[config.mk]
export PLATFORM = asap7
export DESIGN_NAME = sccb_config_sequencer
export DESIGN_NICKNAME = d
export VERILOG_FILES = /design/src/rtl/sccb_config_sequencer.sv
export SDC_FILE = /design/constraint.sdc
export NUM_CORES = 1
export LEC_CHECK = 0
export BUFFER_PORTS_ARGS = -buffer_cell BUFx3_ASAP7_75t_R
export CORE_ASPECT_RATIO = 1.4
export CORE_UTILIZATION = 43
export CORNER = WC
export CTS_BUF_LIST = BUFx8_ASAP7_75t_R
export DETAILED_ROUTE_END_ITERATION = 6
export GPL_TIMING_DRIVEN = 0
export PLACE_DENSITY = 0.61
export SYNTH_ARGS = -nofsm -noshare
export SYNTH_HDL_FRONTEND = slang
export SYNTH_SLANG_ARGS = --single-unit
[constraint.sdc]
# times in ps, capacitances in fF
create_clock -name clk_i -period 1880 [get_ports clk_i]
set_clock_uncertainty 5 [all_clocks]
set_input_delay 376 -clock clk_i [delete_from_list [all_inputs] [get_ports clk_i]]
set_output_delay 376 -clock clk_i [all_outputs]
set_load 10 [all_outputs]
[src/rtl/sccb_config_sequencer.sv]
// SCCB master that walks a synchronous register ROM (1-cycle latency) and writes each entry as ID/reg/data.
// Build macro SCCB_ACK_CHECK_EN adds ACK sampling with three attempts per entry and a sticky nack_o.
module sccb_config_sequencer #(
    parameter int unsigned CLK_FREQ_HZ    = 100_000_000,
    parameter int unsigned SCCB_FREQ_HZ   = 100_000,
    parameter logic [7:0]  DEVICE_ADDR    = 8'h42,
    parameter int unsigned ROM_ADDR_WIDTH = 8,
    parameter int unsigned DELAY_CYCLES   = 1_000_000
) (
    input  logic                      clk_i,
    input  logic                      reset_i,
    input  logic                      start_i,
    output logic [ROM_ADDR_WIDTH-1:0] rom_addr_o,
    input  logic [15:0]               rom_data_i,
    output logic                      sioc_o,
    output logic                      siod_o,
    output logic                      siod_oe_o,
    input  logic                      siod_i,
    output logic                      busy_o,
    output logic                      done_o,
    output logic                      nack_o,
    output logic [ROM_ADDR_WIDTH-1:0] write_count_o
);
    localparam int unsigned QTR = CLK_FREQ_HZ / (4 * SCCB_FREQ_HZ);
    localparam int unsigned QW  = (QTR > 1) ? $clog2(QTR) : 1;
    localparam int unsigned DW  = (DELAY_CYCLES > 1) ? $clog2(DELAY_CYCLES) : 1;

    typedef enum logic [3:0] {
        S_IDLE, S_FETCH, S_DECODE, S_START, S_BIT, S_STOP, S_GAP, S_DELAY, S_DONE
    } state_t;

    state_t                    state_q, state_d;
    logic [QW-1:0]             qcnt_q, qcnt_d;
    logic [1:0]                phase_q, phase_d;
    logic [3:0]                bit_q, bit_d;
    logic [1:0]                byte_q, byte_d;
    logic [DW-1:0]             dly_q, dly_d;
    logic [15:0]               entry_q, entry_d;
    logic [ROM_ADDR_WIDTH-1:0] addr_q, addr_d;
    logic [ROM_ADDR_WIDTH-1:0] wcnt_q, wcnt_d;
    logic                      busy_q, busy_d, done_q, done_d, nack_q, nack_d;
    logic                      sioc_q, sioc_d, siod_q, siod_d, oe_q, oe_d;
    logic                      qtr_end, advance, count_it;
    logic [7:0]                byte_val;
`ifdef SCCB_ACK_CHECK_EN
    logic [1:0]                retry_q, retry_d;
    logic                      nak_seen_q, nak_seen_d;
`else
    wire                       unused_siod = siod_i;
`endif

    assign qtr_end = (qcnt_q == QW'(QTR - 1));

    always_comb begin
        state_d  = state_q;
        qcnt_d   = qcnt_q;
        phase_d  = phase_q;
        bit_d    = bit_q;
        byte_d   = byte_q;
        dly_d    = dly_q;
        entry_d  = entry_q;
        addr_d   = addr_q;
        wcnt_d   = wcnt_q;
        busy_d   = busy_q;
        done_d   = done_q;
        nack_d   = nack_q;
        advance  = 1'b0;
        count_it = 1'b0;
`ifdef SCCB_ACK_CHECK_EN
        retry_d    = retry_q;
        nak_seen_d = nak_seen_q;
`endif
        if (state_q == S_START || state_q == S_BIT || state_q == S_STOP || state_q == S_GAP) begin
            qcnt_d = qtr_end ? '0 : qcnt_q + 1'b1;
            if (qtr_end) phase_d = phase_q + 2'd1;
        end

        case (state_q)
            S_IDLE, S_DONE: begin
                if (start_i) begin
                    state_d = S_FETCH;
                    addr_d  = '0;
                    wcnt_d  = '0;
                    done_d  = 1'b0;
                    nack_d  = 1'b0;
                    busy_d  = 1'b1;
`ifdef SCCB_ACK_CHECK_EN
                    retry_d = 2'd0;
`endif
                end
            end
            S_FETCH: state_d = S_DECODE;
            S_DECODE: begin
                if (rom_data_i == 16'hFFFF) begin
                    state_d = S_DONE;
                    done_d  = 1'b1;
                    busy_d  = 1'b0;
                end else if (rom_data_i == 16'hFFF0) begin
                    state_d = S_DELAY;
                    dly_d   = '0;
                end else begin
                    state_d = S_START;
                    entry_d = rom_data_i;
`ifdef SCCB_ACK_CHECK_EN
                    nak_seen_d = 1'b0;
`endif
                end
            end
            S_DELAY: begin
                if (dly_q == DW'(DELAY_CYCLES - 1)) advance = 1'b1;
                else                                 dly_d   = dly_q + 1'b1;
            end
            S_START: begin
                if (qtr_end && phase_q == 2'd1) begin
                    state_d = S_BIT;
                    bit_d   = 4'd0;
                    byte_d  = 2'd0;
                end
            end
            S_BIT: begin
`ifdef SCCB_ACK_CHECK_EN
                // First clock of Q2 is the SIOC rising edge of the acknowledge slot.
                if (bit_q == 4'd8 && phase_q == 2'd2 && qcnt_q == '0 && siod_i) nak_seen_d = 1'b1;
`endif
                if (qtr_end && phase_q == 2'd3) begin
                    if (bit_q == 4'd8) begin
                        bit_d = 4'd0;
                        if (byte_q == 2'd2) state_d = S_STOP;
                        else                byte_d  = byte_q + 2'd1;
                    end else begin
                        bit_d = bit_q + 4'd1;
                    end
                end
            end
            S_STOP: if (qtr_end && phase_q == 2'd2) state_d = S_GAP;
            S_GAP: begin
                if (qtr_end && phase_q == 2'd3) begin
`ifdef SCCB_ACK_CHECK_EN
                    if (nak_seen_q) begin
                        if (retry_q == 2'd2) begin
                            nack_d  = 1'b1;
                            retry_d = 2'd0;
                            advance = 1'b1;
                        end else begin
                            retry_d = retry_q + 2'd1;
                            state_d = S_FETCH;
                        end
                    end else begin
                        retry_d  = 2'd0;
                        count_it = 1'b1;
                        advance  = 1'b1;
                    end
`else
                    count_it = 1'b1;
                    advance  = 1'b1;
`endif
                end
            end
            default: state_d = S_IDLE;
        endcase

        if (count_it) wcnt_d = wcnt_q + 1'b1;
        // The last table slot ends the run instead of wrapping back to entry 0.
        if (advance) begin
            if (&addr_q) begin
                state_d = S_DONE;
                done_d  = 1'b1;
                busy_d  = 1'b0;
            end else begin
                addr_d  = addr_q + 1'b1;
                state_d = S_FETCH;
            end
        end
        if (state_d != state_q) begin
            qcnt_d  = '0;
            phase_d = 2'd0;
        end
    end

    always_comb begin
        case (byte_d)
            2'd0:    byte_val = DEVICE_ADDR;
            2'd1:    byte_val = entry_d[15:8];
            default: byte_val = entry_d[7:0];
        endcase
        sioc_d = 1'b1;
        siod_d = 1'b1;
        oe_d   = 1'b0;
        case (state_d)
            S_START: begin
                oe_d   = 1'b1;
                siod_d = (phase_d == 2'd0);
            end
            S_BIT: begin
                sioc_d = phase_d[1];
                if (bit_d != 4'd8) begin
                    oe_d   = 1'b1;
                    siod_d = byte_val[3'd7 - bit_d[2:0]];
                end
            end
            S_STOP: begin
                sioc_d = (phase_d != 2'd0);
                if (phase_d != 2'd2) begin
                    oe_d   = 1'b1;
                    siod_d = 1'b0;
                end
            end
            default: ;
        endcase
    end

    always_ff @(posedge clk_i) begin
        if (reset_i) begin
            state_q <= S_IDLE;
            qcnt_q  <= '0;
            phase_q <= 2'd0;
            bit_q   <= 4'd0;
            byte_q  <= 2'd0;
            dly_q   <= '0;
            entry_q <= 16'h0000;
            addr_q  <= '0;
            wcnt_q  <= '0;
            busy_q  <= 1'b0;
            done_q  <= 1'b0;
            nack_q  <= 1'b0;
            sioc_q  <= 1'b1;
            siod_q  <= 1'b1;
            oe_q    <= 1'b0;
`ifdef SCCB_ACK_CHECK_EN
            retry_q    <= 2'd0;
            nak_seen_q <= 1'b0;
`endif
        end else begin
            state_q <= state_d;
            qcnt_q  <= qcnt_d;
            phase_q <= phase_d;
            bit_q   <= bit_d;
            byte_q  <= byte_d;
            dly_q   <= dly_d;
            entry_q <= entry_d;
            addr_q  <= addr_d;
            wcnt_q  <= wcnt_d;
            busy_q  <= busy_d;
            done_q  <= done_d;
            nack_q  <= nack_d;
            sioc_q  <= sioc_d;
            siod_q  <= siod_d;
            oe_q    <= oe_d;
`ifdef SCCB_ACK_CHECK_EN
            retry_q    <= retry_d;
            nak_seen_q <= nak_seen_d;
`endif
        end
    end

    assign rom_addr_o    = addr_q;
    assign write_count_o = wcnt_q;
    assign busy_o        = busy_q;
    assign done_o        = done_q;
    assign nack_o        = nack_q;
    assign sioc_o        = sioc_q;
    assign siod_o        = siod_q;
    assign siod_oe_o     = oe_q;
endmodule

== After elaboration in Yosys (flattened, before gate mapping) ==
Index checks and enable logic that the tools add are counted.

* Input port bits: 20
* Bits in registers: 77
* Output and inout port bits: 22
* Word-level logic and storage cells: 131

* $lt $le $gt $ge: 1
* Eq/ne operators: 27
* Reduce and logical (&&, ||, !) cells: 19
* Add/subtract/negate cells: 8
* Mux-type cells: 62

{| class="wikitable"
|+ Operators by type and width
! operator !! number
|-
| $mux W8 || 8
|-
| $mux W20 || 3
|-
| $mux W16 || 3
|-
| $mux W4 || 12
|-
| $pmux W20 S2 || 1
|-
| $eq A16 B16 Y1 const B || 2
|-
| $pmux W4 S7 || 1
|-
| $add A8 B1 Y8 const B || 3
|-
| $eq A4 B3 Y1 const B || 6
|-
| $add A20 B1 Y20 const B || 1
|-
| $eq A20 B20 Y1 const B || 1
|-
| $mux W1 || 16
|-
| $pmux W8 S2 || 1
|-
| $mux W2 || 7
|-
| $eq A4 B2 Y1 const B || 3
|-
| $eq A4 B4 Y1 const B || 2
|-
| $eq A8 B8 Y1 const B || 1
|-
| $ne A2 B2 Y1 const B || 4
|-
| $pmux W1 S2 || 4
|-
| $pmux W4 S2 || 1
|-
| $reduce_and A8 Y1 || 1
|-
| $reduce_bool A2 Y1 || 4
|-
| $eq A2 B2 Y1 const B || 3
|-
| $pmux W1 S3 || 2
|-
| 18 further kinds || 27
|}

== Depth between registers and ports, before layout ==
Gate-level depths: netlist of run 1.

* Word-level depth: 11
* Depth in mapped cells: 13
* Depth with buffers taken out: 9

== Worst setup path after synthesis of run 1 ==
OpenSTA, ideal clock, no wires.

* Kind: input port to flip-flop
* Start point: input rom_data_i[5]
* End point: register dly_q[18]
* Data required time: 1845.9 ps
* Stages: 9
* Slack: 1004.9 ps
* Library setup time: 29.1 ps
* Arrival: 841.0 ps
* Path buffers: 0
* Cell sequence: AND4x1 NAND3x1 OR3x2 AO21x1 OR5x1 OR4x1 OR2x2 OAI21x1 AND3x2

* Longest elaborated chain between the ends: 3
* Elaborated cells between the ends (all ways): 5
* Those cells by class: eq/ne: 4; reduce/logical: 1

{| class="wikitable"
|+ RTL lines
! element !! line !! text
|-
| from (decl) || 14 || <nowiki>input logic [15:0] rom_data_i,</nowiki>
|-
| $eq A16 B16 Y1 (on tied branches) || 98, 94 ||
|-
| $ne A2 B2 Y1 (no line) || - ||
|-
| $reduce_and A4 Y1 (no line) (*) || - ||
|-
| to (signal assigned) || 239 || <nowiki>dly_q <= dly_d;</nowiki>
|-
| to (decl) || 37 || <nowiki>logic [DW-1:0] dly_q, dly_d;</nowiki>
|}

Mark *: on every way between the ends. The rest lies on a longest branch, timed or not.
A chain may end at the register's enable or synchronous reset.

== Final worst setup path of run 1 ==
* Start point: input rom_data_i[4]
* End point: register dly_q[18]

The elaborated chain is that of the path after synthesis.

==> results of run 1 <==
[sequential cells by signal (all words and copies together), names as in the netlist]
name           count
siod_oe_o          1
qcnt_q             8
bit_q              4
done_o             1
sioc_o             1
state_q            4
phase_q            2
siod_o             1
dly_q             20
busy_o             1
entry_q           16
write_count_o      8
rom_addr_o         8
byte_q             2
[cells in the mapped netlist, drive strengths merged (6+ instances only)]
master,number,area (µm²)
XNOR2,7,1.137
OA21,18,1.837
AND2,36,3.149
INV,48,2.114
NAND3,6,0.9623
OR3,37,3.251
AND3,30,2.639
XOR2,7,1.123
AO21,26,2.274
AND5,7,0.8165
NOR2,39,3.412
OR4,22,2.245
AOI21,19,2.216
OR2,18,1.575
AND4,23,2.347
OAI21,13,1.516
DFFHQN,77,22.45
AO221,6,0.8748
OR5,8,0.9331
BUF,23,1.764
OA211,13,1.516
NAND2,38,3.324
[area by class of cell]
class | count | area (µm²) | area share, %
plain buffers | 23 | 1.764 | 2.355
well taps | 108 | 3.149 | 4.205
clock buffers | 10 | 1.750 | 2.336
flip-flops and latches | 77 | 22.45 | 29.98
inverters | 48 | 2.114 | 2.823
repair buffers | 38 | 3.324 | 4.438
tie cells | 1 | 0.04374 | 0.05840
clock inverters | 6 | 0.4666 | 0.6229
multi-input cells | 388 | 39.83 | 53.18
[worst max-delay path, stage by stage]
cell	delay (ps)
BUFx3	23
AND4x1	57
NAND3x1	21
OR3x2	71
AO21x1	58
OR5x1	103
OR4x1	79
OR2x2	51
OAI21x1	20
AND3x2	43
[kinds of logic after synthesis]
| logic type | count (synthesis) | synth area share [%] |
|---|---|---|
| simple gates | 267 | 37.97 |
| compound gates | 107 | 18.78 |
| flops | 77 | 33.91 |
| buf+inv | 71 | 5.858 |
| xor+xnor | 14 | 3.413 |
| other cells | 1 | 0.06606 |
[power by group through the flow]
stage	clock network (µW)	registers (µW)	logic (µW)
floorplan	0	43.2	14.4
global placement	0	43.3	17.4
detailed placement	0	43.3	17.4
CTS	30.2	42.0	17.5
global route	31.4	42.0	18.3
finish	29.7	41.9	17.5
[final timing paths]
kind | from | endpoint | cells past startpoint
hold / removal | write_count_o[5] | write_count_o[5] | 1
setup / recovery | rom_data_i[4] | dly_q[18] | 10
hold reg to reg | write_count_o[5] | write_count_o[5] | 1
setup reg to reg | state_q[1] | dly_q[18] | 10
[per-layer routing]
| metal | vias up | GRT usage (%) |
|---|---|---|
| M2 | 2677 | 17.58 |
| M1 | 1995 | - |
| M4 | 32 | 1.662 |
| M7 | - | 0 |
| M6 | 0 | 0 |
| M3 | 217 | 18.13 |
| M5 | 0 | 2.012 |
[stage by stage]
stage          power [µW]  area (µm²)  setup WS [ps]  utilization, %
2_1_floorplan       57.66       66.21           1005               -
3_3_place_gp        60.66       72.68          950.4           47.83
3_5_place_dp        60.71       72.68          946.5           47.83
4_1_cts             89.60       74.90           1031           49.29
5_1_grt             91.75       74.90           1013           49.29
6_report            89.11       74.90           1026           49.29
==> metrics.md, run 1 <==
| Metric | Value |
|---|---|
| Later-pin clock latency in the skew report | 78 ps |
| Die Height | 16.68 µm |
| Warnings from Yosys | 1 |
| Setup CP Type | in2reg |
| CP required | 1930 ps |
| Ratio of cells with drive above 1 in the final layout | 31.13% |
| Die X | 12.49 µm |
| Total die area | 208.3 µm² |
| # port buffers | 38 |
| Share of the yosys chip area belonging to registers | 33.91% |
| CTS tree | done |
| Row Count | 54 |
| M4 wire length | 83 µm |
| Total leakage power | 0.9993 µW |
| Slew Viols, Final | 0 |
| DP HPWL | 1.048 mm |
| Synth Net Count | 557 |
| Commonest non-fill, non-tap cells in the layout | DFFHQNx1, INVx1, BUFx3, NOR2x1, NAND2x1 |
| Core Area | 152.0 µm² |
| GPL Wtd Cong | 0.5592 |
| Gates resized, CTS repair | 0 |
| Setup TNS | 0 ps |
| Max layer used | M5 |
| Async SR Flop Fraction | 0% |
| Post-CTS setup buffer count | 0 |
| Clock slew at reported path FFs | 26 ps |
| Reg2reg setup slack | 1202 ps |
| Slew headroom | 64.57% |
| Flops & latches, synth | 77 |
| Seq pwr share | 47.1% |
| Final Setup Violations | 0 |
| P_sw | 24.79 µW |
| F_max | 1171 MHz |
| Fin cells | 699 |
| Area growth from synthesis to layout | 13.12% |
| M2 wire length | 507 µm |
| Mean routed wirelength per cell | 1.940 µm |
| Worst-Margin Slew | 113.4 ps |
| Num Clock Sinks | 77 |
| Mapped Area | 66.21 µm² |
| Mapped Cells | 537 |
| Clock root buffer | BUFx8 |
| Comb pwr share | 19.6% |
| Status | complete, no violations |
| WL final | 1.356 mm |
| Vias in the first global route | 4681 |
| HP Class | reg2reg |
| Syn_area_per_cell | 0.1233 µm² |
| Clock period minus worst slack | 853.9 ps |
| Total of max-cap violations | 0 |
| # DRC | 0 |
| Hold slack | 87.34 ps |
| Final Hold Viols | 0 |
| RSZ-0062 raised after global routing | false |
| First-pass GRT wire length | 2.219 mm |
| Placed cells | 683 |
| Longest Clk Path Bufs | 2 |
| Antenna diode count | 0 |
| Worst EP arrival | 904 ps |
| Critical path endpoint category | flip-flop |
| Via/cell ratio | 7.040 |
| CTS buffer count | 9 |
| Cts hold-fix bufs | 0 |
| Tcrit/Tclk final | 45.42% |
| Switch share | 27.82% |
| Initial DRC count | 121 |
| Ports | 42 |
| M3 WL post-DR | 737 µm |
| GRT Total Usage | 8.183% |
| Via count | 4921 |
| Max VDD drop | 482.3 µV |
| Fill cell count | 819 |
| Initial Util | 43.57% |
| Pint | 63.32 µW |
| Nets | 606 |
| CP startpoint kind | input pin |
| Synth Flop Type | DFFHQNx1 |
| CTS HTree Levels | 3 |
| Grt total ovfl | 0 |
| Worst Path Max Fanout | 7 |
| PwrDens | 1190 mW/mm² |
| Post-route antenna net violation count | 0 |
| Most common cell after layout, fill and taps aside | DFFHQNx1 |
| Library cells used by synthesis | 38 |
| Largest net degree at the start of global routing | 14 |
| Clock group share of total power | 33.3% |
| Number of detailed-route iterations in the first pass | 4 |
Note: power is estimated with default switching activity, not from simulation.
==> run 2: changes to the inputs <==
Settings changed: ABC_AREA set to 1, PLACE_DENSITY 0.61 to 0.63.
Clock period 1880 ps to 710 ps, I/O delays scaled along.
==> run 2 against run 1 <==
  * Sequential share of layout area is 4.3 points lower
  * Combinational power grew to 2.8 times the previous value
  * First-iteration DRC count is 51% lower
  * Non-clock buffer count is 10 higher
  * Final area is 17% higher
  * Critical endpoint is now qcnt_q[6]
  * Largest cell class unchanged
==> metrics.md, run 2 <==
| Metric | Value |
|---|---|
| Status | complete, no violations |
| Mean routed wirelength per cell | 1.661 µm (-14%) |
| Longest Clk Path Bufs | 2 (unchanged) |
| Setup CP Type | reg2reg |
| Synth top area share | 28.83% (-5.1 points) |
| Flops & latches, synth | 77 (unchanged) |
| Mapped Cells | 691 (+29%) |
| HP Class | reg2reg |
| Core Area | 177.6 µm² (+17%) |
| Xor and xnor area share after synthesis | 1.236% (-2.2 points) |
| Post-CTS setup buffer count | 0 (unchanged) |
| Placed cells | 845 (+24%) |
| Grt total ovfl | 0 (unchanged) |
| Worst slack, placed | 34.98 ps (-911.5 ps) |
| Worst Path Max Fanout | 6 (-1) |
| Most used cell, CP | NAND2x2 |
| Antenna diode count | 0 (unchanged) |
| Library cells used by synthesis | 35 (-7.9%) |
| Adder-Cell Fraction of Synth Area | 0% (unchanged) |
| Count leader, synth | NOR2x1 |
| Critical path endpoint category | flip-flop |
| CTS buffer count | 9 (unchanged) |
| M2 global-route usage | 15.05% (-2.5 points) |
| Final core occ | 49.29% (about the same) |
| F_max | 1538 MHz |
| DP HPWL | 1.164 mm (+11%) |
| Max VDD drop | 1145 µV (+140%) |
| Reg2reg setup slack | 60 ps (-1142 ps) |
| Commonest non-fill, non-tap cells in the layout | NOR2x1, INVx1, NAND2x1 |
| Vias in the first global route | 5299 (+13%) |
| Total of max-cap violations | 0 (unchanged) |
| Worst EP arrival | 704 ps (-200 ps) |
| PwrDens | 2768 mW/mm² (+130%) |
| Worst-Margin Slew | 107.9 ps (-5.447 ps) |
| Simple-gate area share of the yosys netlist | 41.53% (+3.6 points) |
| WL final | 1.430 mm (+5.5%) |
| Mapped Area | 77.87 µm² (+18%) |
| Synth area leaders | DFFHQNx1, NOR2x1, NAND2x1 |
| CP Cell Sequence | INVx4 -> NAND2x2 -> INVx4 -> NAND2x2 -> INVx2 -> NAND3x1 -> NAND2x1 -> NOR2x1 -> AOI21x1 -> XOR2x2 -> NOR2x2 -> NAND2x2 -> NOR2x2 -> AND3x2 |
| Slew Viols, Final | 0 (unchanged) |
| Nets | 760 (+25%) |
| Clock root buffer | BUFx8 |
| CP startpoint kind | flip-flop |
| Final Hold Viols | 0 (unchanged) |
| Syn_area_per_cell | 0.1127 µm² (-8.6%) |
| Biggest register | dly_q |
| Tcrit/Tclk final | 91.55% |
| Later-pin clock latency in the skew report | 79 ps (about the same) |
| Fin cells | 861 (+23%) |
| # port buffers | 38 (unchanged) |
| Async SR Flop Fraction | 0% (unchanged) |
| Compound-Gate Fraction of Synth Area | 18.89% (+0.11 points) |
| Via count | 5434 (+10%) |
| Total die area | 239.7 µm² (+15%) |
| CTS HTree Levels | 3 (unchanged) |
| Warnings from Yosys | 1 (unchanged) |
| Synth Flop Type | DFFHQNx1 |
| Clock period minus worst slack | 650.0 ps |
| Row Count | 58 (+7.4%) |
| CTS tree | done |
| Ports | 42 (unchanged) |
| RSZ-0062 raised after global routing | false |
| Largest net degree at the start of global routing | 17 (+3) |
| Number of detailed-route iterations in the first pass | 4 (unchanged) |
| Share of the yosys chip area belonging to registers | 28.83% (-5.1 points) |
| Total leakage power | 1.154 µW (+15%) |
| GRT Total Usage | 7.600% (-0.58 points) |
| Post-route antenna net violation count | 0 (unchanged) |
| Final Setup Violations | 0 (unchanged) |
| Die X | 13.37 µm (+7.1%) |
| Clock slew at reported path FFs | 27 ps (about the same) |
| Gates resized, CTS repair | 0 (unchanged) |
| Slew headroom | 66.27% (+1.7 points) |
| Area growth from synthesis to layout | 12.41% |
| # DRC | 0 (unchanged) |
| Ratio of cells with drive above 1 in the final layout | 26.31% (-4.8 points) |
| M4 Track Usage GR | 1.753% (+0.091 points) |
| Num Clock Sinks | 77 (unchanged) |
| Max FFs per register | 20 (unchanged) |
| Cts hold-fix bufs | 0 (unchanged) |
| CP required | 764 ps (-1166 ps) |
| Hold slack | 86.78 ps (-0.5563 ps) |
| First-pass GRT wire length | 2.387 mm (+7.6%) |
| Initial Util | 43.85% (+0.28 points) |
| Most frequent cells after synthesis | NOR2x1, INVx1, NAND2x1 |
| Biggest regs | dly_q (20), entry_q (16) |
| Post-synth top area cell | DFFHQNx1 |
| Final worst setup slack | 59.96 ps (-966.1 ps) |
| Main combinational cell family by area after synthesis | simple AND/OR/NAND/NOR gates |
| Via/cell ratio | 6.311 (-10%) |
| Slowest-stage cell, CP | DFFHQNx1 |
| M3 global-route usage | 17.46% (-0.66 points) |
| Most Used Layer, Global Route | M3 |
| GPL Wtd Cong | 0.5723 (+2.3%) |
| Crit path largest cell delay | 121 ps (+18 ps) |
| Die Height | 17.92 µm (+7.4%) |
| Synth Net Count | 711 (+28%) |
| Initial DRC count | 59 (-51%) |
| Setup TNS | 0 ps (unchanged) |
| Most common cell after layout, fill and taps aside | NOR2x1 |
==> run 2: cell types whose count changed in the layout (fill, tap and decap cells not counted), sizes merged, moves of 19 or more <==
cell,change
OAI21,+19
NOR2,+78
AND4,-21
NAND2,+59
OR3,-33
INV,+56
==> run 2: worst paths after layout <==
kind / to / depth (start not counted) / from
worst min-delay path: dly_q[1] / 1 / dly_q[1]
worst max-delay path: qcnt_q[6] / 14 / state_q[2]
worst min register to register: dly_q[1] / 1 / dly_q[1]
worst max register to register: qcnt_q[6] / 14 / state_q[2]
==> run 2: cell type report <==
type,instances,area (µm²)
inverter,106,4.797
multi-input combinational,474,48.01
buffer,33,2.566
clock inverter,7,1.385
tap,116,3.383
tie,1,0.04374
sequential,77,22.45
fill,933,90.05
timing repair buffer,38,3.324
clock buffer,9,1.575
==> run 2: cell families (layout without fill, tap and decap cells) <==
logic type	Yosys count	after routing
compound gates	134	134
xor+xnor	6	6
buf+inv	139	193
flops	77	77
other cells	1	1
simple gates	334	334
==> run 2: stage by stage <==
stage | total power [µW] | instance area, µm²
3_3_place_gp | 161.0 | 84.58
2_1_floorplan | 153.3 | 77.87
5_1_grt | 248.5 | 87.54
3_5_place_dp | 161.3 | 84.58
6_report | 242.3 | 87.54
4_1_cts | 243.6 | 87.54
==> run 2: metal layers <==
layer	up-vias	wire length [µm]
M5	0	38
M3	183	789
M6	0	0
M2	2931	535
M1	2279	-
M4	41	66
M7	-	0
==> run 2: where the power goes <==
group | total, µW | switching [µW] | internal [µW]
clock network | 84.8 | 45.1 | 39.6
registers | 109 | 1.61 | 107
logic | 48.9 | 29.9 | 18.0
total | 242 | 76.7 | 164
==> run 2: critical path: cells and delay by family, from the launching register on <==
kind,cells,cell delay [ps]
AOI/OAI and AO/OA,1,34
xor gates and xnor gates,1,64
buffers and inverters,3,92
DFF,1,121
and+or+nand+nor,9,306
